**config.mk**
```make
export PLATFORM = ihp-sg13g2
export DESIGN_NAME = parity_frame_rx
export DESIGN_NICKNAME = d
export VERILOG_FILES = /design/src/rtl/alu_pkg.sv /design/src/rtl/nibble_parity.sv /design/src/rtl/parity_frame_rx.sv
export SDC_FILE = /design/constraint.sdc
export NUM_CORES = 1
export LEC_CHECK = 0
export BUFFER_PORTS_ARGS = -buffer_cell sg13g2_buf_2
export CORE_ASPECT_RATIO = 0.7
export CORE_MARGIN = 30
export CORE_UTILIZATION = 53
export CTS_CLUSTER_SIZE = 5
export DETAILED_ROUTE_END_ITERATION = 8
export PLACE_DENSITY_LB_ADDON = 0.12
export SYNTH_ARGS = -nofsm -noshare
export SYNTH_HDL_FRONTEND = slang
export SYNTH_SLANG_ARGS = --single-unit
```
**constraint.sdc**
```tcl
create_clock -name clk -period 1 [get_ports clk]
set_input_delay 0.1 -clock clk [delete_from_list [all_inputs] [get_ports clk]]
set_output_delay 0.1 -clock clk [all_outputs]
set_load 0.02 [all_outputs]
```
**src/rtl/alu_pkg.sv**
```systemverilog
// Shared definitions for the ALU operand-parity link.
// Contents:
//   FRAME_BITS - serial bits per frame: start, A[3:0], par_A, B[3:0], par_B, stop
//   NIBBLE_W   - operand width
//   state_e    - receiver FSM state encoding
package alu_pkg;

  localparam int FRAME_BITS = 12;
  localparam int NIBBLE_W   = 4;

  typedef enum logic [2:0] {
    ST_IDLE   = 3'd0,
    ST_START  = 3'd1,
    ST_DATA_A = 3'd2,
    ST_PAR_A  = 3'd3,
    ST_DATA_B = 3'd4,
    ST_PAR_B  = 3'd5,
    ST_STOP   = 3'd6
  } state_e;

endpackage

```
**src/rtl/nibble_parity.sv**
```systemverilog
// Combinational XOR reduction of one operand nibble.
// The transmit side uses the same block, so both ends agree on the parity rule.
// Ports:
//   data_i [NIBBLE_W-1:0] - operand nibble
//   par_o                 - XOR of all data bits (even parity over data plus parity bit)
module nibble_parity
  import alu_pkg::*;
(
  input  logic [NIBBLE_W-1:0] data_i,
  output logic                par_o
);

  assign par_o = ^data_i;

endmodule

```
**src/rtl/parity_frame_rx.sv**
```systemverilog
// Serial receiver for the ALU operand-parity link.
// Deserialises {start, A[3:0], par_A, B[3:0], par_B, stop}, LSB first, idle high.
// It recomputes the parity of each operand and flags parity and framing errors.
// Ports:
//   clk       - system clock, rising edge
//   rst       - synchronous active-high reset
//   rx_in     - serial line (asynchronous to clk)
//   chk_en    - parity check enable; sampled in the cycle the stop bit is taken
//   a_out     - received operand A (held until the next frame)
//   b_out     - received operand B (held until the next frame)
//   valid     - one-cycle pulse per completed frame
//   err_a     - parity mismatch on A
//   err_b     - parity mismatch on B
//   frame_err - stop bit sampled low
//   busy      - FSM not in IDLE
//
// state   | meaning
// --------+--------------------------------------------------------------
// IDLE    | waiting for rx_s low
// START   | confirming the start bit at half a bit period
// DATA_A  | shifting in A[3:0], one bit per bit period
// PAR_A   | capturing the parity bit for A
// DATA_B  | shifting in B[3:0]
// PAR_B   | capturing the parity bit for B
// STOP    | sampling the stop bit, then presenting results with valid
module parity_frame_rx
  import alu_pkg::*;
#(
  parameter int CLKS_PER_BIT = 4,
  parameter int SYNC_STAGES  = 2
) (
  input  logic                clk,
  input  logic                rst,
  input  logic                rx_in,
  input  logic                chk_en,
  output logic [NIBBLE_W-1:0] a_out,
  output logic [NIBBLE_W-1:0] b_out,
  output logic                valid,
  output logic                err_a,
  output logic                err_b,
  output logic                frame_err,
  output logic                busy
);

  localparam int CNT_W = $clog2(CLKS_PER_BIT);
  localparam int IDX_W = $clog2(NIBBLE_W);
  localparam logic [CNT_W-1:0] HALF_LAST = CNT_W'(CLKS_PER_BIT / 2 - 1);
  localparam logic [CNT_W-1:0] BIT_LAST  = CNT_W'(CLKS_PER_BIT - 1);
  localparam logic [IDX_W-1:0] IDX_LAST  = IDX_W'(NIBBLE_W - 1);

  logic [SYNC_STAGES-1:0] sync_q;
  logic                   rx_s;
  state_e                 state_q;
  logic [CNT_W-1:0]       cnt_q;
  logic [IDX_W-1:0]       idx_q;
  logic [NIBBLE_W-1:0]    a_sh_q;
  logic [NIBBLE_W-1:0]    b_sh_q;
  logic                   par_a_q;
  logic                   par_b_q;
  logic                   calc_par_a;
  logic                   calc_par_b;

  assign rx_s = sync_q[SYNC_STAGES-1];
  assign busy = (state_q != ST_IDLE);

  nibble_parity u_par_a (.data_i(a_sh_q), .par_o(calc_par_a));
  nibble_parity u_par_b (.data_i(b_sh_q), .par_o(calc_par_b));

  always_ff @(posedge clk) begin
    if (rst) begin
      // Synchroniser resets to the idle-line level so reset never fakes a start bit.
      sync_q    <= '1;
      state_q   <= ST_IDLE;
      cnt_q     <= '0;
      idx_q     <= '0;
      a_sh_q    <= '0;
      b_sh_q    <= '0;
      par_a_q   <= 1'b0;
      par_b_q   <= 1'b0;
      a_out     <= '0;
      b_out     <= '0;
      valid     <= 1'b0;
      err_a     <= 1'b0;
      err_b     <= 1'b0;
      frame_err <= 1'b0;
    end else begin
      sync_q <= {sync_q[SYNC_STAGES-2:0], rx_in};
      valid  <= 1'b0;

      case (state_q)
        ST_IDLE: begin
          if (!rx_s) begin
            state_q <= ST_START;
            cnt_q   <= '0;
          end
        end

        ST_START: begin
          if (cnt_q == HALF_LAST) begin
            cnt_q <= '0;
            if (rx_s) begin
              state_q <= ST_IDLE;
            end else begin
              state_q <= ST_DATA_A;
              idx_q   <= '0;
            end
          end else begin
            cnt_q <= cnt_q + 1'b1;
          end
        end

        default: begin
          // From here on every sample lands mid-bit, one full bit period apart.
          if (cnt_q == BIT_LAST) begin
            cnt_q <= '0;
            case (state_q)
              ST_DATA_A: begin
                a_sh_q[idx_q] <= rx_s;
                idx_q         <= idx_q + 1'b1;
                if (idx_q == IDX_LAST) state_q <= ST_PAR_A;
              end
              ST_PAR_A: begin
                par_a_q <= rx_s;
                idx_q   <= '0;
                state_q <= ST_DATA_B;
              end
              ST_DATA_B: begin
                b_sh_q[idx_q] <= rx_s;
                idx_q         <= idx_q + 1'b1;
                if (idx_q == IDX_LAST) state_q <= ST_PAR_B;
              end
              ST_PAR_B: begin
                par_b_q <= rx_s;
                state_q <= ST_STOP;
              end
              default: begin
                // Data and parity flags are presented even when the stop bit is bad.
                a_out     <= a_sh_q;
                b_out     <= b_sh_q;
                err_a     <= chk_en & (par_a_q != calc_par_a);
                err_b     <= chk_en & (par_b_q != calc_par_b);
                frame_err <= ~rx_s;
                valid     <= 1'b1;
                state_q   <= ST_IDLE;
              end
            endcase
          end else begin
            cnt_q <= cnt_q + 1'b1;
          end
        end
      endcase
    end
  end

endmodule

```
==> metrics.md, run 1 <==
| Metric | Value |
|---|---|
| Setup CP Type | flip-flop to flip-flop |
| Initial antenna violation count | 0 |
| Setup tns final | -0.1360 ns |
| Vias per std cell | 5.534 |
| Port bufs | 16 |
| Data required, critical path | 1.11 ns |
| Via Count | 1472 |
| Final ANT Viol Nets | 0 |
| Iter 0 DRT Violations | 101 |
| Pwr dens | 725.8 nW/um^2 |
| H-tree Lvls | 3 |
| Dpl cells | 251 |
| Post-route cell area | 3808 um^2 |
| Number of distinct library cells after synthesis | 28 |
| Routed WL | 5.752 mm |
| Status | complete, but fails checks |
| Die span in y | 124.0 um |
| Max-fanout violation count | 0 |
| Die Wd | 151.5 um |
| RSZ-0062 raised after global routing | true |
| # rows | 16 |
| # Taps | 0 |
| Post-CTS Hold Fix Bufs | 0 |
| Post-route insts no fill | 266 |
| Area contributors post-synth | dfrbpq_1, mux2_1, a21oi_1, nand2_1, buf_8 |
| VDD IR max | 5.041 mV |
| Final Critical Period | 1.055 ns |
| Achievable frequency | 947.4 MHz |
| Avg Cell Area, Syn | 16.69 um^2 |
| Post-synth top area share | 48.92% |
| Critical path fanouts, max | 8 |
| GPL Wtd Cong | 0.4878 |
| Count of final hold-check violations | 0 |
| Failing checks | setup timing |
| Final Skew | 0.005836 ns |
| Clock buffer count from CTS | 9 |
| DPL Wire Length | 4.360 mm |
| Total gr overflow | 0 |
| Post-synthesis register bit count | 31 |
| Clock Latency Late Sink | 0.22 ns |
| R2r startpoint | state_q[1] |
| Synthesized instance count | 186 |
| Clock root buffer | buf_4 |
| Pleak | 124.4 nW |
| Top Ports | 17 |
| Worst hold path class | input port to flip-flop |
| Yosys warnings | 1 |
| Max-Cap Viols | 0 |
| Setup crit start kind | flip-flop |
| Setup WS post-layout | -0.05548 ns |
| Worst slew pin tran | 0.1897 ns |
| N_diodes | 0 |
| Crit. End Element | flip-flop |
| DRC viols | 0 |
| Register area share after synthesis | 48.92% |
| Hold WS | 0.04017 ns |
| Wire per inst | 21.62 um |
| Filler Cell Count | 270 |
| Clock Sinks | 31 |
| HP Start | rx_in |
| CP Data Arrival Time | 1.17 ns |
| Initial DRT Pass Iterations | 4 |
| CTS clk-pin slew, worst paths | 0.04 ns |
| Total GRT Usage | 4.340% |
| Slew Viols, Final | 0 |
| Final worst path period share | 105.5% |
| Max_slew headroom | 92.43% |
| Initial Util | 56.28% |
| CTS tree | built |
| Mapped cell area | 3104 um^2 |
| Vias in the first global route | 1539 |
| Largest net degree at the start of global routing | 9 |
| Placed cell areas | 3545 um^2 |
| NumNets Final | 271 |
| Worst Setup SP | state_q[1] |
| CTS Buffer Depth | 2 |
| Global-route wire length before repair | 9.331 mm |
| Final Setup Violations | 4 |
| Die area | 18790 um^2 |
| Area Growth Syn to Fin | 22.68% |
| Share of cells above drive strength 1 | 20.68% |
| Yosys top cell by area | dfrbpq_1 |
| Core area | 5516 um^2 |
[report_power, final]
part	switching [mW]	internal (mW)
clock	0.291	0.331
combinational	0.209	0.179
sequential	0.0325	1.72
total	0.532	2.23
[final timing paths]
kind | to | slack, ns | depth (start not counted)
worst max-delay path | a_sh_q[2] | -0.06 | 6
worst min-delay path | sync_q[0] | 0.04 | 2
worst max register to register | a_sh_q[2] | -0.06 | 6
worst min register to register | sync_q[1] | 0.28 | 1
[cells in the final DEF, fill, tap and decap left out, drive strengths merged]
| cell | count |
|---|---|
| o21ai | 5 |
| nor3 | 10 |
| a221oi | 2 |
| nor2b | 4 |
| nand3 | 8 |
| nand3b | 5 |
| nand2b | 9 |
| and4 | 1 |
| or3 | 1 |
| a21o | 1 |
| nand2 | 20 |
| nor2 | 13 |
| or2 | 3 |
| and2 | 12 |
| xnor2 | 5 |
| a21oi | 19 |
| buf | 63 |
| xor2 | 2 |
| nand4 | 1 |
| nor4 | 3 |
| inv | 7 |
| mux2 | 10 |
| tiehi | 31 |
| dfrbpq | 31 |
[through the flow]
| step | power (mW) | worst slack [ns] | util, % |
|---|---|---|---|
| after floorplan | 1.988 | 0.001333 | - |
| after global placement | 2.085 | -0.04571 | 64.28 |
| after detailed placement | 2.092 | -0.1067 | 64.28 |
| after CTS | 2.744 | -0.02878 | 67.63 |
| after global routing | 2.872 | -0.09682 | 69.05 |
| final | 2.764 | -0.05548 | 69.05 |
[cell families after synthesis]
group           share of synthesized area (%)
other cells                            0.2338
mux                                     5.845
xor+xnor                                3.273
buf+inv                                 7.598
flops                                   48.92
compound gates                          8.358
simple gates                            25.77
[synth_stat cells]
master and count:
or3_1 1, or2_1 3, a21oi_1 19, nand4_1 1
nand3_1 8, o21ai_1 5, and4_2 1, buf_1 4
nor2_1 13, tiehi 1, a21o_1 1, nand2_1 20
nor3_1 9, nor3_2 1, inv_1 6, and2_1 12
nor4_1 3, buf_2 3, nand3b_1 5, xnor2_1 5
xor2_1 2, a221oi_1 2, mux2_1 10, nand2b_1 9
dfrbpq_1 31, buf_4 2, buf_8 5, nor2b_1 4
[what timing repair did]
action,CTS,global route
pin swaps,4,5
setup buffers,2,3
endpoints found under the setup margin,14,25
gates resized for setup,7,14
[critical path, stage by stage, from the launching register on]
cell and delay, ns:
dfrbpq_2 0.22, buf_2 0.10, nand3b_1 0.13, buf_2 0.13, nor3_2 0.10, mux2_1 0.19
and2_1 0.09
[registers in the layout, indices dropped and copies added, names as in the netlist]
register	flops
par_a_q	1
b_out	4
sync_q	2
a_out	4
frame_err	1
par_b_q	1
a_sh_q	4
state_q	3
idx_q	2
err_a	1
valid	1
cnt_q	2
err_b	1
b_sh_q	4
[cell type report]
| cell class | instances | area, um^2 | area share (%) |
|---|---|---|---|
| sequential | 31 | 1526 | 40.07 |
| clock buffer | 9 | 130.6 | 3.430 |
| multi-input combinational | 134 | 1410 | 37.02 |
| timing repair buffer | 54 | 477.2 | 12.53 |
| inverter | 6 | 34.47 | 0.9052 |
| tie | 31 | 225.0 | 5.908 |
| clock inverter | 1 | 5.443 | 0.1429 |
[routing by layer]
metal	up-vias	wire, um	track usage [%]
Metal5	-	0	0
Metal4	0	180	0.07114
Metal2	664	3083	11.00
Metal1	777	-	-
Metal3	31	2487	6.788
No activity file was read; power rests on OpenSTA's default activity.
==> inputs of run 2 (changes only) <==
==> constraint.sdc (replaced) <==
create_clock -name clk -period 1 [get_ports clk]
set_input_delay 0.05 -clock clk [delete_from_list [all_inputs] [get_ports clk]]
set_output_delay 0.05 -clock clk [all_outputs]
set_load 0.02 [all_outputs]
==> run 2 against run 1 <==
- fmax is 0.32% lower
- critical endpoint is now state_q[1]
- via count is 1.5% higher
- cell area is 5.8% higher
- total power is 0.44% lower
- die area stayed put
- count of clock-buffer cells in the layout stayed put
- largest power group unchanged
- the flow still finishes with violations (setup timing)
==> metrics.md, run 2 (same netlist as run 1, synthesis figures left out) <==
| Metric | Value |
|---|---|
| Area Growth Syn to Fin | 29.75% (was 22.68%) |
| N_diodes | 0 (unchanged) |
| Worst slew pin tran | 0.2337 ns (was 0.1897 ns) |
| Slew Viols, Final | 0 (unchanged) |
| Share of cells above drive strength 1 | 29.63% (was 20.68%) |
| Max-Cap Viols | 0 (unchanged) |
| Global-route wire length before repair | 9.273 mm (was 9.331 mm) |
| Commonest non-fill, non-tap cell in the layout | tiehi (unchanged) |
| Tot Pwr | 2.752 mW (was 2.764 mW) |
| Setup CP Type | flip-flop to flip-flop (unchanged) |
| Initial Util | 56.28% (unchanged) |
| DRC viols | 0 (unchanged) |
| Total GRT Usage | 4.387% (was 4.340%) |
| Port bufs | 16 (unchanged) |
| CP Data Arrival Time | 1.17 ns (about the same) |
| Wire per inst | 22.43 um (was 21.62 um) |
| Die area | 18790 um^2 (unchanged) |
| Initial antenna violation count | 0 (unchanged) |
| Final Skew | 0.006421 ns (was 0.005836 ns) |
| CTS Buffer Depth | 2 (unchanged) |
| DPL Wire Length | 4.477 mm (was 4.360 mm) |
| Hold WS | 0.1465 ns (was 0.04017 ns) |
| Vias in the first global route | 1517 (was 1539) |
| Iter 0 DRT Violations | 133 (was 101) |
| Final ANT Viol Nets | 0 (unchanged) |
| Max-fanout violation count | 0 (unchanged) |
| Core area | 5516 um^2 (unchanged) |
| R2R Setup Slk | -0.06 ns (about the same) |
| Status | complete, but fails checks (unchanged) |
| GPL Wtd Cong | 0.4934 (was 0.4878) |
| Final Setup Violations | 7 (was 4) |
| Clock Latency Late Sink | 0.22 ns (about the same) |
| Worst R2R Path Depth | 4 (was 6) |
| Wl on Metal2 | 3.203 mm (was 3.083 mm) |
| H-tree Lvls | 3 (unchanged) |
| RSZ-0062 raised after global routing | true (unchanged) |
| Total gr overflow | 0 (unchanged) |
| Max_slew headroom | 90.68% (was 92.43%) |
| Vias per std cell | 5.533 (was 5.534) |
| Setup tns final | -0.1759 ns (was -0.1360 ns) |
| Pwr dens | 683.2 nW/um^2 (was 725.8 nW/um^2) |
| Die Wd | 151.5 um (unchanged) |
| Clock buffer count from CTS | 9 (unchanged) |
| Reg2reg end | state_q[1] (was a_sh_q[2]) |
| Slowest CP cell | a221oi_1 (was dfrbpq_2) |
| Metal4 routed WL | 257 um (was 180 um) |
| Achievable frequency | 944.4 MHz (was 947.4 MHz) |
| Metal3 routed WL | 2.579 mm (was 2.487 mm) |
| Worst Setup SP | state_q[1] (unchanged) |
| Routed WL | 6.055 mm (was 5.752 mm) |
| Critical path fanouts, max | 6 (was 8) |
| Setup crit start kind | flip-flop (unchanged) |
| Clock root buffer | buf_4 (unchanged) |
| Failing checks | setup timing (unchanged) |
| Post-route insts no fill | 270 (was 266) |
| Worst hold path class | input port to flip-flop (unchanged) |
| Critical Path Sink | state_q[1] (was a_sh_q[2]) |
| Top Ports | 17 (unchanged) |
| Clock Sinks | 31 (unchanged) |
| Count of final hold-check violations | 0 (unchanged) |
| Commonest non-fill, non-tap cells in the layout | tiehi, dfrbpq_1, buf_2 (unchanged) |
| CTS clk-pin slew, worst paths | 0.04 ns (about the same) |
| CTS tree | built (unchanged) |
| Initial DRT Pass Iterations | 4 (unchanged) |
| VDD IR max | 12.73 mV (was 5.041 mV) |
| Final Critical Period | 1.059 ns (was 1.055 ns) |
| # rows | 16 (unchanged) |
| # Taps | 0 (unchanged) |
| Setup WS post-layout | -0.05888 ns (was -0.05548 ns) |
| Final worst path period share | 105.9% (was 105.5%) |
| Via Count | 1494 (was 1472) |
| NumNets Final | 275 (was 271) |
| Pleak | 120.3 nW (was 124.4 nW) |
| CP Cell Sequence | or3_1, a21o_1, a221oi_1, mux2_1 (was buf_2, nand3b_1, buf_2, nor3_2, mux2_1, and2_1) |
| Crit. End Element | flip-flop (unchanged) |
| Data required, critical path | 1.11 ns (about the same) |
| Largest net degree at the start of global routing | 9 (unchanged) |
| Dpl cells | 251 (unchanged) |
| R2r startpoint | state_q[1] (unchanged) |
| Max incr delay on CP | 0.23 ns (was 0.22 ns) |
| Die span in y | 124.0 um (unchanged) |
run 2: cell types whose count changed in the layout (fill, tap and decap cells not counted), moves of 2 or more:
cell     change
nor2_1       -2
nor2_2       +2
a21oi_1      -8
nand2_2      +7
a21oi_2      +8
nor3_1       -2
buf_1        -5
buf_4        +2
nor3_2       +2
nand2_1      -7
buf_8        +5
run 2: through the flow:
step           instance area (um^2)  utilization, %  worst slack [ns]
5_1_grt                        4028           73.03          -0.09882
3_5_place_dp                   3554           64.44          -0.06546
3_3_place_gp                   3554           64.44          -0.02067
6_report                       4028           73.03          -0.05888
2_1_floorplan                  3322               -          0.001333
4_1_cts                        3814           69.14          -0.02602
run 2: report_power, final:
group          switching, mW  internal, mW
Sequential            0.0344          1.72
Combinational          0.213         0.169
Clock                  0.283         0.331
run 2: repair_timing:
action | CTS | global route
resized for setup | 12 | 35
setup endpoints to repair | 10 | 25
pin swaps | 4 | 15
setup buffers | 4 | 4
endpoints found under the hold margin | 1 | 0
hold buffers | 1 | 0
run 2: worst min path at each step:
stage                 from         to  depth (start not counted)
finish              chk_en      err_a                          4
global route        chk_en      err_b                          4
CTS                 chk_en      err_a                          4
detailed placement   rx_in  sync_q[0]                          2
global placement     rx_in  sync_q[0]                          2
floorplan            rx_in  sync_q[0]                          1
run 2: final cells by class:
class / instances / area (um^2)
Sequential cell: 31 / 1526
Multi-Input combinational cell: 134 / 1495
Fill cell: 243 / 1488
Timing Repair Buffer: 58 / 613.3
Tie cell: 31 / 225.0
Clock buffer: 9 / 130.6
Inverter: 6 / 32.66
Clock inverter: 1 / 5.443
run 2: metal layers:
metal   up-vias  part of all wire [%]  global-route usage (%)
Metal1      784                     -                       -
Metal4        2                   4.2                       0
Metal5        -                  0.25                       0
Metal3       48                    43                   6.825
Metal2      660                    53                   11.24
run 2: critical path: cells and delay by family, from the launching register on:
kind             cells  cell delay, ns
flip-flops           1            0.22
AND/OR/NAND/NOR      1            0.16
AO/OA/AOI/OAI        2            0.36
multiplexers         1            0.21
